--- src/rtl/time_edit_controller_pkg.sv ---
// Shared clock constants for the time-edit controller.
// Holds the edit FSM state encoding, the one-hot cursor field codes, the
// button index map used by the debouncer array, and small helpers that map
// a state to its cursor code and to the state reached on a mode press.
package time_edit_controller_pkg;

    typedef enum logic [1:0] {
        RUN      = 2'd0,
        EDIT_HR  = 2'd1,
        EDIT_MIN = 2'd2,
        EDIT_SEC = 2'd3
    } editState_t;

    localparam logic [2:0] CURSOR_NONE = 3'b000;
    localparam logic [2:0] CURSOR_HR   = 3'b100;
    localparam logic [2:0] CURSOR_MIN  = 3'b010;
    localparam logic [2:0] CURSOR_SEC  = 3'b001;

    // Button lanes of the debouncer array
    localparam int NUM_BTNS  = 4;
    localparam int BTN_MODE  = 0;
    localparam int BTN_UP    = 1;
    localparam int BTN_DOWN  = 2;
    localparam int BTN_CLEAR = 3;

    function automatic logic [2:0] cursorOf(input editState_t s);
        case (s)
            EDIT_HR:  return CURSOR_HR;
            EDIT_MIN: return CURSOR_MIN;
            EDIT_SEC: return CURSOR_SEC;
            default:  return CURSOR_NONE;
        endcase
    endfunction

    function automatic editState_t advanceState(input editState_t s);
        case (s)
            RUN:      return EDIT_HR;
            EDIT_HR:  return EDIT_MIN;
            EDIT_MIN: return EDIT_SEC;
            default:  return RUN;
        endcase
    endfunction

endpackage

--- src/rtl/button_debouncer.sv ---
// Push-button front end: 2-flop synchronizer, counting debouncer and
// rising-edge press detector.
// Ports:
//   clk, reset  - system clock, synchronous active-high reset
//   btnRaw      - raw asynchronous button, active-high
//   level       - debounced button level
//   press       - one-cycle pulse the cycle after level goes 0->1
// After reset the debouncer is disarmed: it must first see the button
// stably released (DEBOUNCE_CYC low samples) before a level rise can
// happen, so a button held through reset never produces a press.
module button_debouncer #(
    parameter int unsigned DEBOUNCE_CYC = 1_000_000
) (
    input  logic clk,
    input  logic reset,
    input  logic btnRaw,
    output logic level,
    output logic press
);

    localparam int unsigned CNT_W = (DEBOUNCE_CYC > 1) ? $clog2(DEBOUNCE_CYC) : 1;
    localparam logic [CNT_W-1:0] CNT_LAST = CNT_W'(DEBOUNCE_CYC - 1);

    logic [1:0]       syncQ;
    logic             armed;
    logic             levelQ;
    logic             levelD;
    logic [CNT_W-1:0] cnt;
    logic             pending;

    // While disarmed the button is treated as if held, so only a run of
    // low samples makes progress (and arms instead of moving the level).
    assign pending = armed ? (syncQ[1] != levelQ) : ~syncQ[1];

    always_ff @(posedge clk) begin
        if (reset) begin
            syncQ  <= 2'b00;
            armed  <= 1'b0;
            levelQ <= 1'b0;
            levelD <= 1'b0;
            cnt    <= '0;
        end else begin
            syncQ  <= {syncQ[0], btnRaw};
            levelD <= levelQ;
            if (!pending) begin
                cnt <= '0;
            end else if (cnt == CNT_LAST) begin
                cnt <= '0;
                if (armed) levelQ <= syncQ[1];
                else       armed  <= 1'b1;
            end else begin
                cnt <= cnt + CNT_W'(1);
            end
        end
    end

    assign level = levelQ;
    assign press = levelQ & ~levelD;

endmodule

--- src/rtl/time_edit_controller.sv ---
// Time-edit controller: turns four push-buttons into edit-mode navigation
// and single-cycle up/down/clear commands for the time storage block.
// Ports:
//   clk, reset                              - clock, synchronous active-high reset
//   btn_mode, btn_up, btn_down, btn_clear   - raw asynchronous buttons
//   up, down, clr                           - one-cycle command pulses
//   cursor_pos                              - one-hot field select (hr/min/sec)
//   editing                                 - high in any edit state
//   blink                                   - blank strobe for the selected field
// Holding up/down in an edit state auto-repeats; an edit state with no
// button activity for TIMEOUT_CYC cycles falls back to RUN.
module time_edit_controller
    import time_edit_controller_pkg::*;
#(
    parameter int unsigned DEBOUNCE_CYC     = 1_000_000,
    parameter int unsigned REPEAT_DELAY_CYC = 50_000_000,
    parameter int unsigned REPEAT_RATE_CYC  = 10_000_000,
    parameter logic [31:0] TIMEOUT_CYC      = 32'd3_000_000_000,
    parameter int unsigned BLINK_CYC        = 25_000_000
) (
    input  logic       clk,
    input  logic       reset,
    input  logic       btn_mode,
    input  logic       btn_up,
    input  logic       btn_down,
    input  logic       btn_clear,
    output logic       up,
    output logic       down,
    output logic       clr,
    output logic [2:0] cursor_pos,
    output logic       editing,
    output logic       blink
);

    localparam int unsigned REP_MAX = (REPEAT_DELAY_CYC > REPEAT_RATE_CYC) ? REPEAT_DELAY_CYC : REPEAT_RATE_CYC;
    localparam int unsigned REP_W   = (REP_MAX > 1) ? $clog2(REP_MAX) : 1;
    localparam logic [REP_W-1:0] REP_DELAY_LAST = REP_W'(REPEAT_DELAY_CYC - 1);
    localparam logic [REP_W-1:0] REP_RATE_LAST  = REP_W'(REPEAT_RATE_CYC - 1);
    localparam int unsigned BLK_W   = (BLINK_CYC > 1) ? $clog2(BLINK_CYC) : 1;
    localparam logic [BLK_W-1:0] BLINK_LAST     = BLK_W'(BLINK_CYC - 1);
    localparam logic [31:0]      TIMEOUT_LAST   = TIMEOUT_CYC - 32'd1;

    logic [NUM_BTNS-1:0] btnRaw;
    logic [NUM_BTNS-1:0] btnLevel;
    logic [NUM_BTNS-1:0] btnPress;
    logic                unusedLevels;

    editState_t state, nextState;
    logic       inEdit, bothHeld;
    logic       upPressEvt, downPressEvt, repFire, upEvt, downEvt;
    logic       anyEvt, timeoutHit;
    logic       holdUp, holdDown, repFast;
    logic [REP_W-1:0] repCnt;
    logic [31:0]      toCnt;
    logic [BLK_W-1:0] blinkCnt;

    assign btnRaw = {btn_clear, btn_down, btn_up, btn_mode};

    for (genvar i = 0; i < NUM_BTNS; i++) begin : gBtn
        button_debouncer #(.DEBOUNCE_CYC(DEBOUNCE_CYC)) uDeb (
            .clk    (clk),
            .reset  (reset),
            .btnRaw (btnRaw[i]),
            .level  (btnLevel[i]),
            .press  (btnPress[i])
        );
    end

    // Only the up/down levels matter; mode and clear act on presses alone.
    assign unusedLevels = btnLevel[BTN_MODE] ^ btnLevel[BTN_CLEAR];

    always_comb begin
        inEdit       = (state != RUN);
        bothHeld     = btnLevel[BTN_UP] & btnLevel[BTN_DOWN];
        upPressEvt   = inEdit & btnPress[BTN_UP]   & ~btnLevel[BTN_DOWN];
        downPressEvt = inEdit & btnPress[BTN_DOWN] & ~btnLevel[BTN_UP];
        // Repeat needs the same button still down; a mode press in the same
        // cycle is a state change and cancels the repeat.
        repFire      = inEdit & ~bothHeld & ~btnPress[BTN_MODE]
                     & ((holdUp & btnLevel[BTN_UP]) | (holdDown & btnLevel[BTN_DOWN]))
                     & (repCnt == (repFast ? REP_RATE_LAST : REP_DELAY_LAST));
        upEvt        = upPressEvt   | (repFire & holdUp);
        downEvt      = downPressEvt | (repFire & holdDown);
        anyEvt       = (|btnPress) | repFire;
        timeoutHit   = inEdit & ~anyEvt & (toCnt == TIMEOUT_LAST);

        nextState = state;
        if (btnPress[BTN_MODE])  nextState = advanceState(state);
        else if (timeoutHit)     nextState = RUN;
    end

    always_ff @(posedge clk) begin
        if (reset) begin
            state      <= RUN;
            cursor_pos <= CURSOR_NONE;
        end else begin
            state      <= nextState;
            cursor_pos <= cursorOf(nextState);
        end
    end

    assign editing = (state != RUN);

    // Auto-repeat tracker: which button owns the repeat, and the cycle count
    // toward the first (delay) or subsequent (rate) repeat.
    always_ff @(posedge clk) begin
        if (reset || (nextState != state) || !inEdit || bothHeld) begin
            holdUp   <= 1'b0;
            holdDown <= 1'b0;
            repFast  <= 1'b0;
            repCnt   <= '0;
        end else if (upPressEvt || downPressEvt) begin
            holdUp   <= upPressEvt;
            holdDown <= downPressEvt;
            repFast  <= 1'b0;
            repCnt   <= '0;
        end else if ((holdUp & ~btnLevel[BTN_UP]) | (holdDown & ~btnLevel[BTN_DOWN])) begin
            holdUp   <= 1'b0;
            holdDown <= 1'b0;
            repFast  <= 1'b0;
            repCnt   <= '0;
        end else if (repFire) begin
            repFast  <= 1'b1;
            repCnt   <= '0;
        end else if (holdUp || holdDown) begin
            repCnt   <= repCnt + REP_W'(1);
        end
    end

    // Self-masking keeps every command pulse strictly one cycle wide.
    always_ff @(posedge clk) begin
        if (reset) begin
            up   <= 1'b0;
            down <= 1'b0;
            clr  <= 1'b0;
        end else begin
            up   <= upEvt & ~up;
            down <= downEvt & ~down;
            clr  <= btnPress[BTN_CLEAR] & ~clr;
        end
    end

    // Inactivity timer: held at zero in RUN and on edit entry, reloaded on
    // every press or repeat.
    always_ff @(posedge clk) begin
        if (reset || (nextState == RUN) || anyEvt || (state == RUN)) begin
            toCnt <= '0;
        end else begin
            toCnt <= toCnt + 32'd1;
        end
    end

    // Blink phase restarts low whenever edit mode is entered from RUN and
    // runs continuously while moving between fields.
    always_ff @(posedge clk) begin
        if (reset || (nextState == RUN) || (state == RUN)) begin
            blinkCnt <= '0;
            blink    <= 1'b0;
        end else if (blinkCnt == BLINK_LAST) begin
            blinkCnt <= '0;
            blink    <= ~blink;
        end else begin
            blinkCnt <= blinkCnt + BLK_W'(1);
        end
    end

endmodule
--- config.mk ---
export PLATFORM = asap7
export DESIGN_NAME = time_edit_controller
export DESIGN_NICKNAME = d
export VERILOG_FILES = /design/src/rtl/time_edit_controller_pkg.sv /design/src/rtl/button_debouncer.sv /design/src/rtl/time_edit_controller.sv
export SDC_FILE = /design/constraint.sdc
export NUM_CORES = 1
export LEC_CHECK = 0
export ABC_AREA = 1
export BUFFER_PORTS_ARGS = -buffer_cell BUFx2_ASAP7_75t_R
export CAP_MARGIN = 40
export CORE_ASPECT_RATIO = 0.8
export CORE_MARGIN = 1
export CORE_UTILIZATION = 60
export CORNER = TC
export DETAILED_ROUTE_END_ITERATION = 7
export GPL_TIMING_DRIVEN = 0
export PLACE_DENSITY = 0.79
export SKIP_CTS_REPAIR_TIMING = 1
export SYNTH_ARGS = -nofsm -noshare
export SYNTH_HDL_FRONTEND = slang
export SYNTH_SLANG_ARGS = --single-unit
export TNS_END_PERCENT = 100
--- constraint.sdc ---
# times in ps, capacitances in fF
create_clock -name clk -period 1060 [get_ports clk]
set_input_delay 53 -clock clk [delete_from_list [all_inputs] [get_ports clk]]
set_output_delay 53 -clock clk [all_outputs]
set_load 5 [all_outputs]
After elaboration in Yosys (flattened, before gate mapping)
Index checks and enable logic that the tools add are counted.
- add/subtract/negate cells: 7
- multipliers: 0
- div/mod/pow operators: 0
- magnitude comparators: 0
- equality and inequality tests: 17
- shift operators: 0
- muxes and demuxes: 12
- bitwise gates (word level): 50
- reductions and logical operators: 30
- operators with widths (kind ; number):
    20-bit by 1-bit adder with 20-bit output, second input constant ; 4
    20-bit == test, second input constant ; 4
    32-bit by 1-bit adder with 32-bit output, second input constant ; 1
    32-bit == test, second input constant ; 1
    26-bit by 1-bit adder with 26-bit output, second input constant ; 1
    26-bit == test ; 1
    26-bit 2-to-1 mux ; 1
    25-bit by 1-bit adder with 25-bit output, second input constant ; 1
    25-bit == test, second input constant ; 1
    1-bit bitwise AND ; 24
    1-bit inverter ; 21
    3-bit OR reduction ; 5
    3-bit AND reduction ; 4
    1-bit logical OR ; 9
    3-bit case mux with 3 select lines ; 1
    2-bit AND reduction ; 4
    4-bit OR reduction ; 2
    1-bit 2-to-1 mux ; 7
    2-bit == test, second input constant ; 3
    2-bit case mux with 3 select lines ; 1
    1-bit OR ; 5
    2-bit by 1-bit == test with 1-bit output, second input constant ; 2
    2-bit logical NOT ; 2
    2-bit 2-to-1 mux ; 2
    5 further kinds ; 9
- bits in registers: 195
- bits in latches: 0
- bits in writable memories: 0
- bits in read-only memories: 0
- bits of input ports: 6
- output and inout port bits: 8
- memories kept: 0

Depth between registers and ports, before layout
Gate-level depths: netlist of the first run.
- depth after elaboration: 17
- mapped depth: 13

Hierarchy
Synthesis of the first run repeated with hierarchy kept, for this count alone.
- cell total of the unflattened synthesis: 1159
- area total of the unflattened synthesis: 151.370 um^2
- modules (own cells, without submodules) (module ; times used ; cells each ; area each (um^2) ; sequential area each (um^2)):
    time_edit_controller ; 1 ; 571 ; 76.662 ; 27.702
    button_debouncer ; 4 ; 147 ; 18.677 ; 7.290

Least setup slack after synthesis of the first run
No wires, ideal clock.
- path type: reg-to-reg
- start: register toCnt[0]
- end: register toCnt[31]
- setup time: 21.1 ps
- arrival time: 335.9 ps
- path slack: 703.1 ps
- cell stages (with the launch flop): 13
- path buffers: 0
- clock period less this slack: 356.9 ps
- cell sequence: DFFHQNx1 NOR2x2 NAND2x2 NOR2x2 NAND2x2 NOR2x2 NAND2x2 NOR2x1 NAND2x2 NOR2x2 NAND3x1 XNOR2x2 NOR2x1
- word-level cells in the longest chain between the ends: 8
- elaborated cells between the ends (all ways): 9
- classes of those cells: add/sub: 1; eq/ne: 1; mux: 2; bitwise: 1; reduce/logical: 4
- ends and longest elaborated chain (what ; RTL line ; text):
    start: declaration ; time_edit_controller.sv:54 ; logic [31:0] toCnt;
    start signal: assignment ; time_edit_controller.sv:149 ; toCnt <= toCnt + 32'd1;
    32-bit == test ; time_edit_controller.sv:85 ; timeoutHit = inEdit & ~anyEvt & (toCnt == TIMEOUT_LAST);
    1-bit bitwise AND ; time_edit_controller.sv:85 ;
    2-bit 2-to-1 mux ; time_edit_controller.sv:89 ; else if (timeoutHit) nextState = RUN;
    2-bit 2-to-1 mux ; time_edit_controller.sv:88 ; if (btnPress[BTN_MODE]) nextState = advanceState(state);
    2-bit logical NOT ; time_edit_controller.sv:146 ; if (reset || (nextState == RUN) || anyEvt || (state == RUN)) begin
    1-bit logical OR (3 in series) ; time_edit_controller.sv:146 ;
Several ways; a longest one is shown, not always the timed one.
A chain may end at the register's enable or synchronous reset.

Worst setup path in the final report of the first run
Ends and elaborated chain as after synthesis.

==> results of run 1 <==
## power by group through the flow
stage          Clock (mW)  Sequential (mW)  Combinational [mW]
6_report            0.188            0.220             0.00817
5_1_grt             0.197            0.220             0.00869
4_1_cts             0.191            0.220             0.00766
3_5_place_dp            0            0.228             0.00763
3_3_place_gp            0            0.228             0.00756
2_1_floorplan           0            0.228             0.00661
## final timing paths
kind / from / to / slack [ps] / cells after the start
worst max-delay path: toCnt[0] / toCnt[31] / 678 / 12
worst min-delay path: reset / gBtn[3].uDeb.levelD / 4 / 3
worst max register to register: toCnt[0] / toCnt[31] / 678 / 12
worst min register to register: gBtn[3].uDeb.syncQ[0] / gBtn[3].uDeb.syncQ[1] / 47 / 1
## cell type report
cell class	instances	area, µm²
inverter	169	7.42
clock buffer	20	4.45
multi-input combinational	693	75.9
timing repair buffer	21	1.53
tap	100	2.92
sequential	195	56.9
fill	1126	78.1
clock inverter	12	2.43
buffer	20	2.25
## routing by layer
metal  global-route usage, %  up-vias
M1                         -     3517
M2                      19.6     4369
M3                      15.2      206
M4                      2.17       26
M5                      1.95        0
M6                         0        0
M7                         0        -
## state kept, by name, indices dropped and copies added, names as in the netlist
signal            count
gBtn.uDeb.armed       4
blinkCnt             25
gBtn.uDeb.level       4
cursor_pos            3
repCnt               26
holdUp                1
blink                 1
gBtn.uDeb.cnt        80
up                    1
holdDown              1
gBtn.uDeb.levelD      4
repFast               1
gBtn.uDeb.syncQ       8
state                 2
down                  1
toCnt                32
clr                   1
## cell usage in the layout, fill, tap and decap left out, types with 10 or more instances in the layout
| cell | instances |
|---|---|
| INVx1 | 167 |
| AO21x1 | 30 |
| OAI21x1 | 25 |
| AOI21x1 | 29 |
| BUFx10 | 17 |
| BUFx2 | 31 |
| AND3x1 | 82 |
| AND4x1 | 22 |
| NOR3x1 | 43 |
| OA21x2 | 22 |
| AND2x2 | 41 |
| OR3x1 | 21 |
| NOR2x1 | 137 |
| NOR2x2 | 22 |
| DFFHQNx1 | 195 |
| NAND3x1 | 21 |
| XOR2x2 | 49 |
| AND5x1 | 10 |
| NAND2x1 | 96 |
## worst min-delay path: stages
cell,delay [ps]
BUFx2,14
BUFx3,22
NOR2x1,14
## logic make-up after synthesis
kind of cell,after synthesis
xor gates and xnor gates,57
buffers and inverters,189
AOI/OAI and AO/OA,115
DFF,195
and+or+nand+nor,521
==> summary.md, run 1 <==
| Metric | Value |
|---|---|
| Crit. End Element | `flop` |
| Worst path max stage delay | `between 60 and 70 ps` |
| Period utilisation layout | `between 30% and 40%` |
| Critical Path Slowest Stage Cell | `DFFHQNx1` |
| Syn Area/Cell | `~0.13 µm²` |
| Count of pins over their slew limit | `0` |
| M4 routed WL | `between 90 and 100 µm` |
| Asr flop ratio synth | `0%` |
| XOR/XNOR Fraction of Synth Area | `between 6 and 7%` |
| CP required | `1132 ps` |
| Placed Instances | `1,189` |
| P_int | `0.320 mW` |
| Ant diodes | `0` |
| Tot Pwr | `0.416 mW` |
| Sw Ratio | `between 20% and 30%` |
| CP arrival | `between 400 and 500 ps` |
| Synthesized area | `between 100 and 150 µm²` |
| Final cell count without fillers | `between 1,000 and 1,500` |
| Synth warn | `1` |
| Largest family of logic cells by synthesized area | `simple AND/OR/NAND/NOR gates` |
| Via Count | `roughly 8,100` |
| Final Util | `approximately 66%` |
| Final setup viols | `0` |
| CTS Sinks | `195` |
| Post-synthesis compound-gate area fraction | `8.69%` |
| CP top delay family | `simple AND/OR/NAND/NOR gates` |
| Top cells by count, synth | `195 x DFFHQNx1, 167 x INVx1, 137 x NOR2x1` |
| Synth cell types | `34` |
| Initial Utilization | `61.4%` |
| Syn Inst Count | `around 1,100` |
| Peak supply drop | `~1.0 mV` |
| GR Util All Layers | `about 8.0%` |
| Routability cong. | `between 0.5 and 0.6` |
| Sum Neg Setup Slack | `0 ps` |
| Hold crit path type | `input port to flop` |
| Outcome | `finished, final reports clean` |
| Nets | `~1,100` |
| Clock Skew | `6.94 ps` |
| Die area | `303 µm²` |
| Boundary Pins | `14` |
| Area share of fa/ha/maj cells after synthesis | `0%` |
| First-pass GRT wire length | `around 3200 µm` |
| Clk slew on worst S/H paths | `20 ps` |
| Number of global-route vias before repair | `about 7,600` |
| Register area share after synthesis | `roughly 40%` |
| Hold Slack | `approximately 3.7 ps` |
| Clock share of power | `45.2%` |
| Most frequent cell after synthesis | `DFFHQNx1` |
| Buf/Inv on CP | `0` |
| Post-synth net total | `between 1,000 and 1,500` |
| Remaining DRCs | `0` |
| Top_reg_cell synth | `DFFHQNx1` |
| Setup crit start kind | `flop` |
| Global route overflow | `0` |
| Share of the synthesized area in the top cell type | `39.9%` |
| Worst-Skew Late Latency | `about 90 ps` |
| Drt total wl | `1870 µm` |
| M3 WL | `slightly below 900 µm` |
| Largest cells by area after synthesis | `DFFHQNx1 40%, NOR2x1 8.4%, NAND2x1 5.9%` |
| Max Fclk | `2620 MHz` |
| P_sw | `0.0968 mW` |
| Max-cap violations | `0` |
| Top Metal Used | `M5` |
| Area grow syn2layout | `7.95%` |
| DP Worst Slack | `a little under 700 ps` |
| Area share of and/or/nand/nor cells after synthesis | `a little under two fifths` |
| TritonCTS clock tree | `done` |
| Port bufs | `12` |
| Drt wl/cell | `around 1.5 µm` |
| Largest area contributor in the netlist | `DFFHQNx1` |
| Final worst-path setup slack | `678 ps` |
| Unrepaired setup endpoints after global routing | `no` |
| Root cell of the clock tree | `BUFx4` |
| Share of cells above drive strength 1 | `a little over a fifth` |
| Worst-margin pin slew | `between 90 and 100 ps` |
| Synth Register Bits | `between 150 and 200` |
| Core area | `about 230 µm²` |
| Die X | `about 19 µm` |
| Power Dens Cells | `approximately 2700 mW/mm²` |
| Drt pass-1 iters | `4` |
| Design Area, Final | `approximately 150 µm²` |
| Hpwl dp | `about 1400 µm` |
| Antenna violation net count after detailed routing | `0` |
| Fin. Hold Viols | `0` |
| Total CTS buffers | `17` |
| Via density | `6.60` |
| Final min period | `roughly 380 ps` |
| Crit Path Max Fanout | `7` |
| Area post-placement | `146 µm²` |
| CP Class | `flop to flop` |
| Row count | `50` |
| H-tree depth | `4` |
| Die Span Y | `~16 µm` |
| Sequential Power Share | `52.9%` |
| Clk buf depth | `2` |
| Largest net degree at the start of global routing | `20` |
| M2 Routed Length | `roughly 860 µm` |
| Worst slew margin | `between 70% and 80%` |
| Cell leakage power | `~130 nW` |
| Initial DRC count | `between 100 and 150` |
| Comb pwr share | `under 10%` |
| CP cell instances | `NOR2x2, NAND2x2, NOR2x2, NAND2x2, NOR2x2, NAND2x2, NOR2x1, NAND2x2, NOR2x2, NAND3x1, XNOR2x2, NOR2x1` |
Power figures use the tool's default switching activity.
==> run 2: changes to the inputs <==
==> constraint.sdc (replaced) <==
# times in ps, capacitances in fF
create_clock -name clk -period 354 [get_ports clk]
set_input_delay 17.7 -clock clk [delete_from_list [all_inputs] [get_ports clk]]
set_output_delay 17.7 -clock clk [all_outputs]
set_load 5 [all_outputs]
==> summary.md, run 2 (same netlist as run 1, synthesis figures left out) <==
| Metric | Value |
|---|---|
| Sum Neg Setup Slack | `-2.40 ps` |
| Clock share of power | `47.0%` |
| Period utilisation layout | `100%` |
| Ant diodes | `0` |
| M3 WL | `1000 µm` |
| Max reg flops | `80` |
| Sequential Power Share | `50.9%` |
| Biggest regs | `gBtn.uDeb.cnt x80, toCnt x32, repCnt x26` |
| FILL cells | `around 1,100` |
| Area post-placement | `around 150 µm²` |
| Worst path max stage delay | `approximately 66 ps` |
| Drt pass-1 iters | `4` |
| Drt wl/cell | `1.56 µm` |
| Critical Path Slowest Stage Cell | `DFFHQNx1` |
| Max-cap violations | `0` |
| CP cell instances | `NOR2x2, NAND2x2, NOR2x2, NAND2x2, NOR2x2, NAND2x2, NOR2x2, NAND2x2, NOR2x2, BUFx6f, NAND3x2, XOR2x2, NOR2x2` |
| Crit Path Max Fanout | `5` |
| Buf/Inv on CP | `1` |
| Most common cell on crit path | `NOR2x2` |
| Hold Slack | `between 15 and 20 ps` |
| Final cell count without fillers | `about 1,300` |
| Hpwl dp | `between 1000 and 1500 µm` |
| Final min period | `approximately 360 ps` |
| Initial Utilization | `between 60 and 70%` |
| Row count | `50` |
| M4 routed WL | `114 µm` |
| Core area | `approximately 230 µm²` |
| Via Count | `between 8,000 and 9,000` |
| Boundary Pins | `14` |
| Setup crit start kind | `flop` |
| P_int | `1.00 mW` |
| Worst-Skew Late Latency | `~90 ps` |
| Share of cells above drive strength 1 | `about 29%` |
| Global route overflow | `0` |
| Die X | `19.2 µm` |
| Hold crit path type | `input port to flop` |
| Cell leakage power | `around 150 nW` |
| Initial DRC count | `between 100 and 150` |
| P_sw | `0.293 mW` |
| Unrepaired setup endpoints after global routing | `yes` |
| CP top delay family | `simple AND/OR/NAND/NOR gates` |
| Fin. Hold Viols | `0` |
| First-pass GRT wire length | `3230 µm` |
| Design Area, Final | `165 µm²` |
| Tot Pwr | `1.29 mW` |
| Port bufs | `12` |
| Drt total wl | `roughly 2000 µm` |
| CTS Sinks | `around 200` |
| Comb pwr share | `between 2 and 2.5%` |
| Most frequent cells in the layout | `190 x DFFHQNx1, 164 x INVx1, 135 x NOR2x1` |
| Nets | `1,197` |
| Outcome | `finished with violations` |
| DP Worst Slack | `-27.8 ps` |
| Via density | `6.54` |
| Final worst-path setup slack | `-1.59 ps` |
| Area grow syn2layout | `15.6%` |
| CP arrival | `about 430 ps` |
| Final setup viols | `2` |
| Largest net degree at the start of global routing | `20` |
| Die area | `approximately 300 µm²` |
| Antenna violation net count after detailed routing | `0` |
| CP required | `between 400 and 500 ps` |
| Sw Ratio | `between 20% and 30%` |
| Clk buf depth | `2` |
| Die Span Y | `roughly 16 µm` |
| H-tree depth | `4` |
| Peak supply drop | `~4.2 mV` |
| Top Metal Used | `M5` |
| Power Dens Cells | `7860 mW/mm²` |
| CP Class | `flop to flop` |
| Routability cong. | `~0.53` |
| Total CTS buffers | `17` |
| Final Util | `a little under three quarters` |
| Largest Register | `gBtn.uDeb.cnt` |
| Max Fclk | `2810 MHz` |
| M2 Routed Length | `907 µm` |
| Number of global-route vias before repair | `about 7,700` |
| Worst slew margin | `75.6%` |
| GR Util All Layers | `~7.9%` |
| Clk slew on worst S/H paths | `~21 ps` |
| Count of pins over their slew limit | `0` |
| Placed Instances | `between 1,000 and 1,500` |
| Crit. End Element | `flop` |
| TritonCTS clock tree | `done` |
| Failing checks | `negative setup slack` |
| Clock Skew | `around 7.7 ps` |
| Worst-margin pin slew | `slightly below 80 ps` |
| Remaining DRCs | `0` |
| Root cell of the clock tree | `BUFx4` |
| Commonest non-fill, non-tap cell in the layout | `DFFHQNx1` |
-- run 2: metal layers --
metal | vias to the layer above | track usage (%)
M1 | 3659 | -
M2 | 4585 | 19.5
M3 | 261 | 15.4
M4 | 18 | 2.36
M5 | 0 | 1.36
M6 | 0 | 0
M7 | - | 0
-- run 2: layout make-up --
type                            count  area [µm²]  area share (%)
Timing Repair Buffer               94        8.81            5.35
Sequential cell                   195        56.9            34.6
Clock inverter                     11        2.74            1.66
Buffer                             19        2.48            1.51
Multi-Input combinational cell    695        78.2            47.5
Tap cell                          100        2.92            1.77
Inverter                          169        7.46            4.53
Clock buffer                       21        5.12            3.11
-- run 2: tightest hold or removal path, stage by stage --
cell	delay (ps)
BUFx2	14
BUFx2	16
BUFx3	17
INVx1	16
OA211x2	41
-- run 2: final timing paths --
path                         start                    end  slack [ps]  cells past startpoint
min                          reset     gBtn[0].uDeb.level          16                      5
max reg2reg               toCnt[0]              toCnt[29]          -2                     13
min reg2reg  gBtn[3].uDeb.syncQ[0]  gBtn[3].uDeb.syncQ[1]          49                      1
max                       toCnt[0]              toCnt[29]          -2                     13
-- run 2: power groups by stage --
stage / Clock [mW] / Combinational [mW] / Sequential, mW
after CTS: 0.615 / 0.0228 / 0.659
after detailed placement: 0 / 0.0227 / 0.684
final: 0.608 / 0.0276 / 0.659
after global routing: 0.632 / 0.0292 / 0.658
after global placement: 0 / 0.0224 / 0.684
after floorplan: 0 / 0.0196 / 0.684
==> run 3: changes to the inputs <==
--- a/config.mk
+++ b/config.mk
@@ -6,15 +6,15 @@
 export NUM_CORES = 1
 export LEC_CHECK = 0
 export ABC_AREA = 1
-export BUFFER_PORTS_ARGS = -buffer_cell BUFx2_ASAP7_75t_R
 export CAP_MARGIN = 40
 export CORE_ASPECT_RATIO = 0.8
 export CORE_MARGIN = 1
 export CORE_UTILIZATION = 60
 export CORNER = TC
 export DETAILED_ROUTE_END_ITERATION = 7
+export DONT_BUFFER_PORTS = 1
 export GPL_TIMING_DRIVEN = 0
-export PLACE_DENSITY = 0.79
+export PLACE_DENSITY = 0.78
 export SKIP_CTS_REPAIR_TIMING = 1
 export SYNTH_ARGS = -nofsm -noshare
 export SYNTH_HDL_FRONTEND = slang
==> summary.md, run 3 (same netlist as run 1, synthesis figures left out) <==
| Metric | Value |
|---|---|
| Antenna violation net count after detailed routing | `0` |
| CP Class | `flop to flop` |
| Core area | `232 µm²` |
| Final worst-path setup slack | `-6.20 ps` |
| Unrepaired setup endpoints after global routing | `yes` |
| Drt pass-1 iters | `4` |
| First-pass GRT wire length | `3260 µm` |
| Most frequent cells in the layout | `192 x DFFHQNx1, 163 x INVx1, 131 x NOR2x1` |
| H-tree depth | `4` |
| Initial DRC count | `between 100 and 150` |
| CP cell instances | `NOR2x2, NAND2x2, NOR2x2, NAND2x2, NOR2x2, NAND2x2, NOR2x2, NAND2x2, NOR2x2, NAND3x1, XNOR2x2, NOR2x1` |
| Commonest non-fill, non-tap cell in the layout | `DFFHQNx1` |
| Crit Path Max Fanout | `6` |
| Max Fclk | `about 2800 MHz` |
| Initial Utilization | `61.4%` |
| Area grow syn2layout | `12.9%` |
| CP arrival | `431 ps` |
| Critical Path Slowest Stage Cell | `DFFHQNx1` |
| Worst path max stage delay | `approximately 65 ps` |
| Share of cells above drive strength 1 | `about 28%` |
| Design Area, Final | `~160 µm²` |
| Sequential Area | `around 57 µm²` |
| Peak supply drop | `3.51 mV` |
| Root cell of the clock tree | `BUFx4` |
| Critical Path Start | `toCnt[0]` |
| Total CTS buffers | `17` |
| Hold Slack | `~13 ps` |
| Worst-Skew Late Latency | `approximately 87 ps` |
| Worst-margin pin slew | `79.8 ps` |
| FILL cells | `1,071` |
| Worst hold stages | `5` |
| Most common cell on crit path | `NOR2x2` |
| Hold crit path type | `input port to flop` |
| Clk buf depth | `2` |
| Max-cap violations | `0` |
| Largest Register | `gBtn.uDeb.cnt` |
| Stages on the worst setup path | `12` |
| Crit. End Element | `flop` |
| Number of global-route vias before repair | `approximately 7,800` |
| Multi-input logic area | `a little under 80 µm²` |
| Remaining DRCs | `0` |
| Via density | `around 6.6` |
| Clk slew on worst S/H paths | `17 ps` |
| Die area | `303 µm²` |
| CP required | `~420 ps` |
| Hold path start | `reset` |
| Port bufs | `0` |
| Max reg flops | `80` |
| GR Util All Layers | `7.99%` |
| TritonCTS clock tree | `done` |
| Worst slew margin | `about three quarters` |
| Outcome | `finished with violations` |
| Ant diodes | `0` |
| Buf/Inv on CP | `0` |
| Hpwl dp | `1380 µm` |
| Routability cong. | `between 0.5 and 0.6` |
| Final setup viols | `25` |
| CTS Sinks | `around 200` |
| Reg2reg start | `toCnt[0]` |
| Count of pins over their slew limit | `0` |
| Cell leakage power | `149 nW` |
| Power Dens Cells | `about 7500 mW/mm²` |
| Die Span Y | `15.8 µm` |
| Biggest regs | `gBtn.uDeb.cnt x80, toCnt x32, repCnt x26` |
| Period utilisation layout | `102%` |
| Setup crit start kind | `flop` |
| Global route overflow | `0` |
| R2R depth | `12` |
| Drt total wl | `between 2000 and 2500 µm` |
| CP top delay family | `simple AND/OR/NAND/NOR gates` |
| Nets | `1,182` |
| Largest net degree at the start of global routing | `17` |
| Sum Neg Setup Slack | `-61.6 ps` |
| Fin. Hold Viols | `0` |
| Failing checks | `negative setup slack` |
| Via Count | `around 8,500` |
| Row count | `50` |
| Area post-placement | `between 100 and 150 µm²` |
| Drt wl/cell | `between 1.5 and 2 µm` |
| Final min period | `360 ps` |
| Clock Skew | `around 7 ps` |
| Die X | `just under 20 µm` |
| Boundary Pins | `14` |
run 3: changes by cell type in the layout (fill, tap and decap cells not counted), sizes merged:
cell / before / now
BUF: 134 / 122
CKINVDC: 7 / 0
INV: 173 / 177
NAND2: 101 / 100
run 3: metrics by stage:
step                      setup slack [ps]  util (%)  std cells  total power, mW
after floorplan                      0.322         -       1077            0.703
after CTS                            -32.5      65.0       1208             1.21
after detailed placement             -29.4      62.7       1177            0.706
after global routing                 -21.8      69.3       1288             1.24
after global placement               -28.3      62.7       1177            0.706
final                                -6.20      69.3       1288             1.21
run 3: path summary, 6_finish.rpt:
kind,to,slack (ps)
max,toCnt[31],-6
min,state[1],13
max reg2reg,toCnt[31],-6
min reg2reg,gBtn[0].uDeb.syncQ[1],47
run 3: cell type report:
type	count	area share, %
inverters	169	4.65
clock buffers	23	2.85
repair buffers	79	4.50
flip-flops and latches	195	35.4
clock inverters	8	0.481
multi-input cells	694	48.7
plain buffers	20	1.65
well taps	100	1.81
run 3: power breakdown:
group | total (mW) | switching, mW | internal [mW]
combinational | 0.0279 | 0.0154 | 0.0124
clock | 0.522 | 0.243 | 0.280
sequential | 0.660 | 0.00361 | 0.656
run 3: worst register-to-register path: cells and delay by family (launching register included):
kind	cells	stage delay, ps
xor+xnor	1	40
simple gates	11	240
flops	1	65
run 3: metal layers:
metal	up-vias	GRT usage (%)	wire length, µm
M1	3627	-	-
M2	4644	19.5	914
M3	214	15.5	1000
M4	20	2.36	98
M5	0	1.69	26
M6	0	0	0
M7	-	0	0
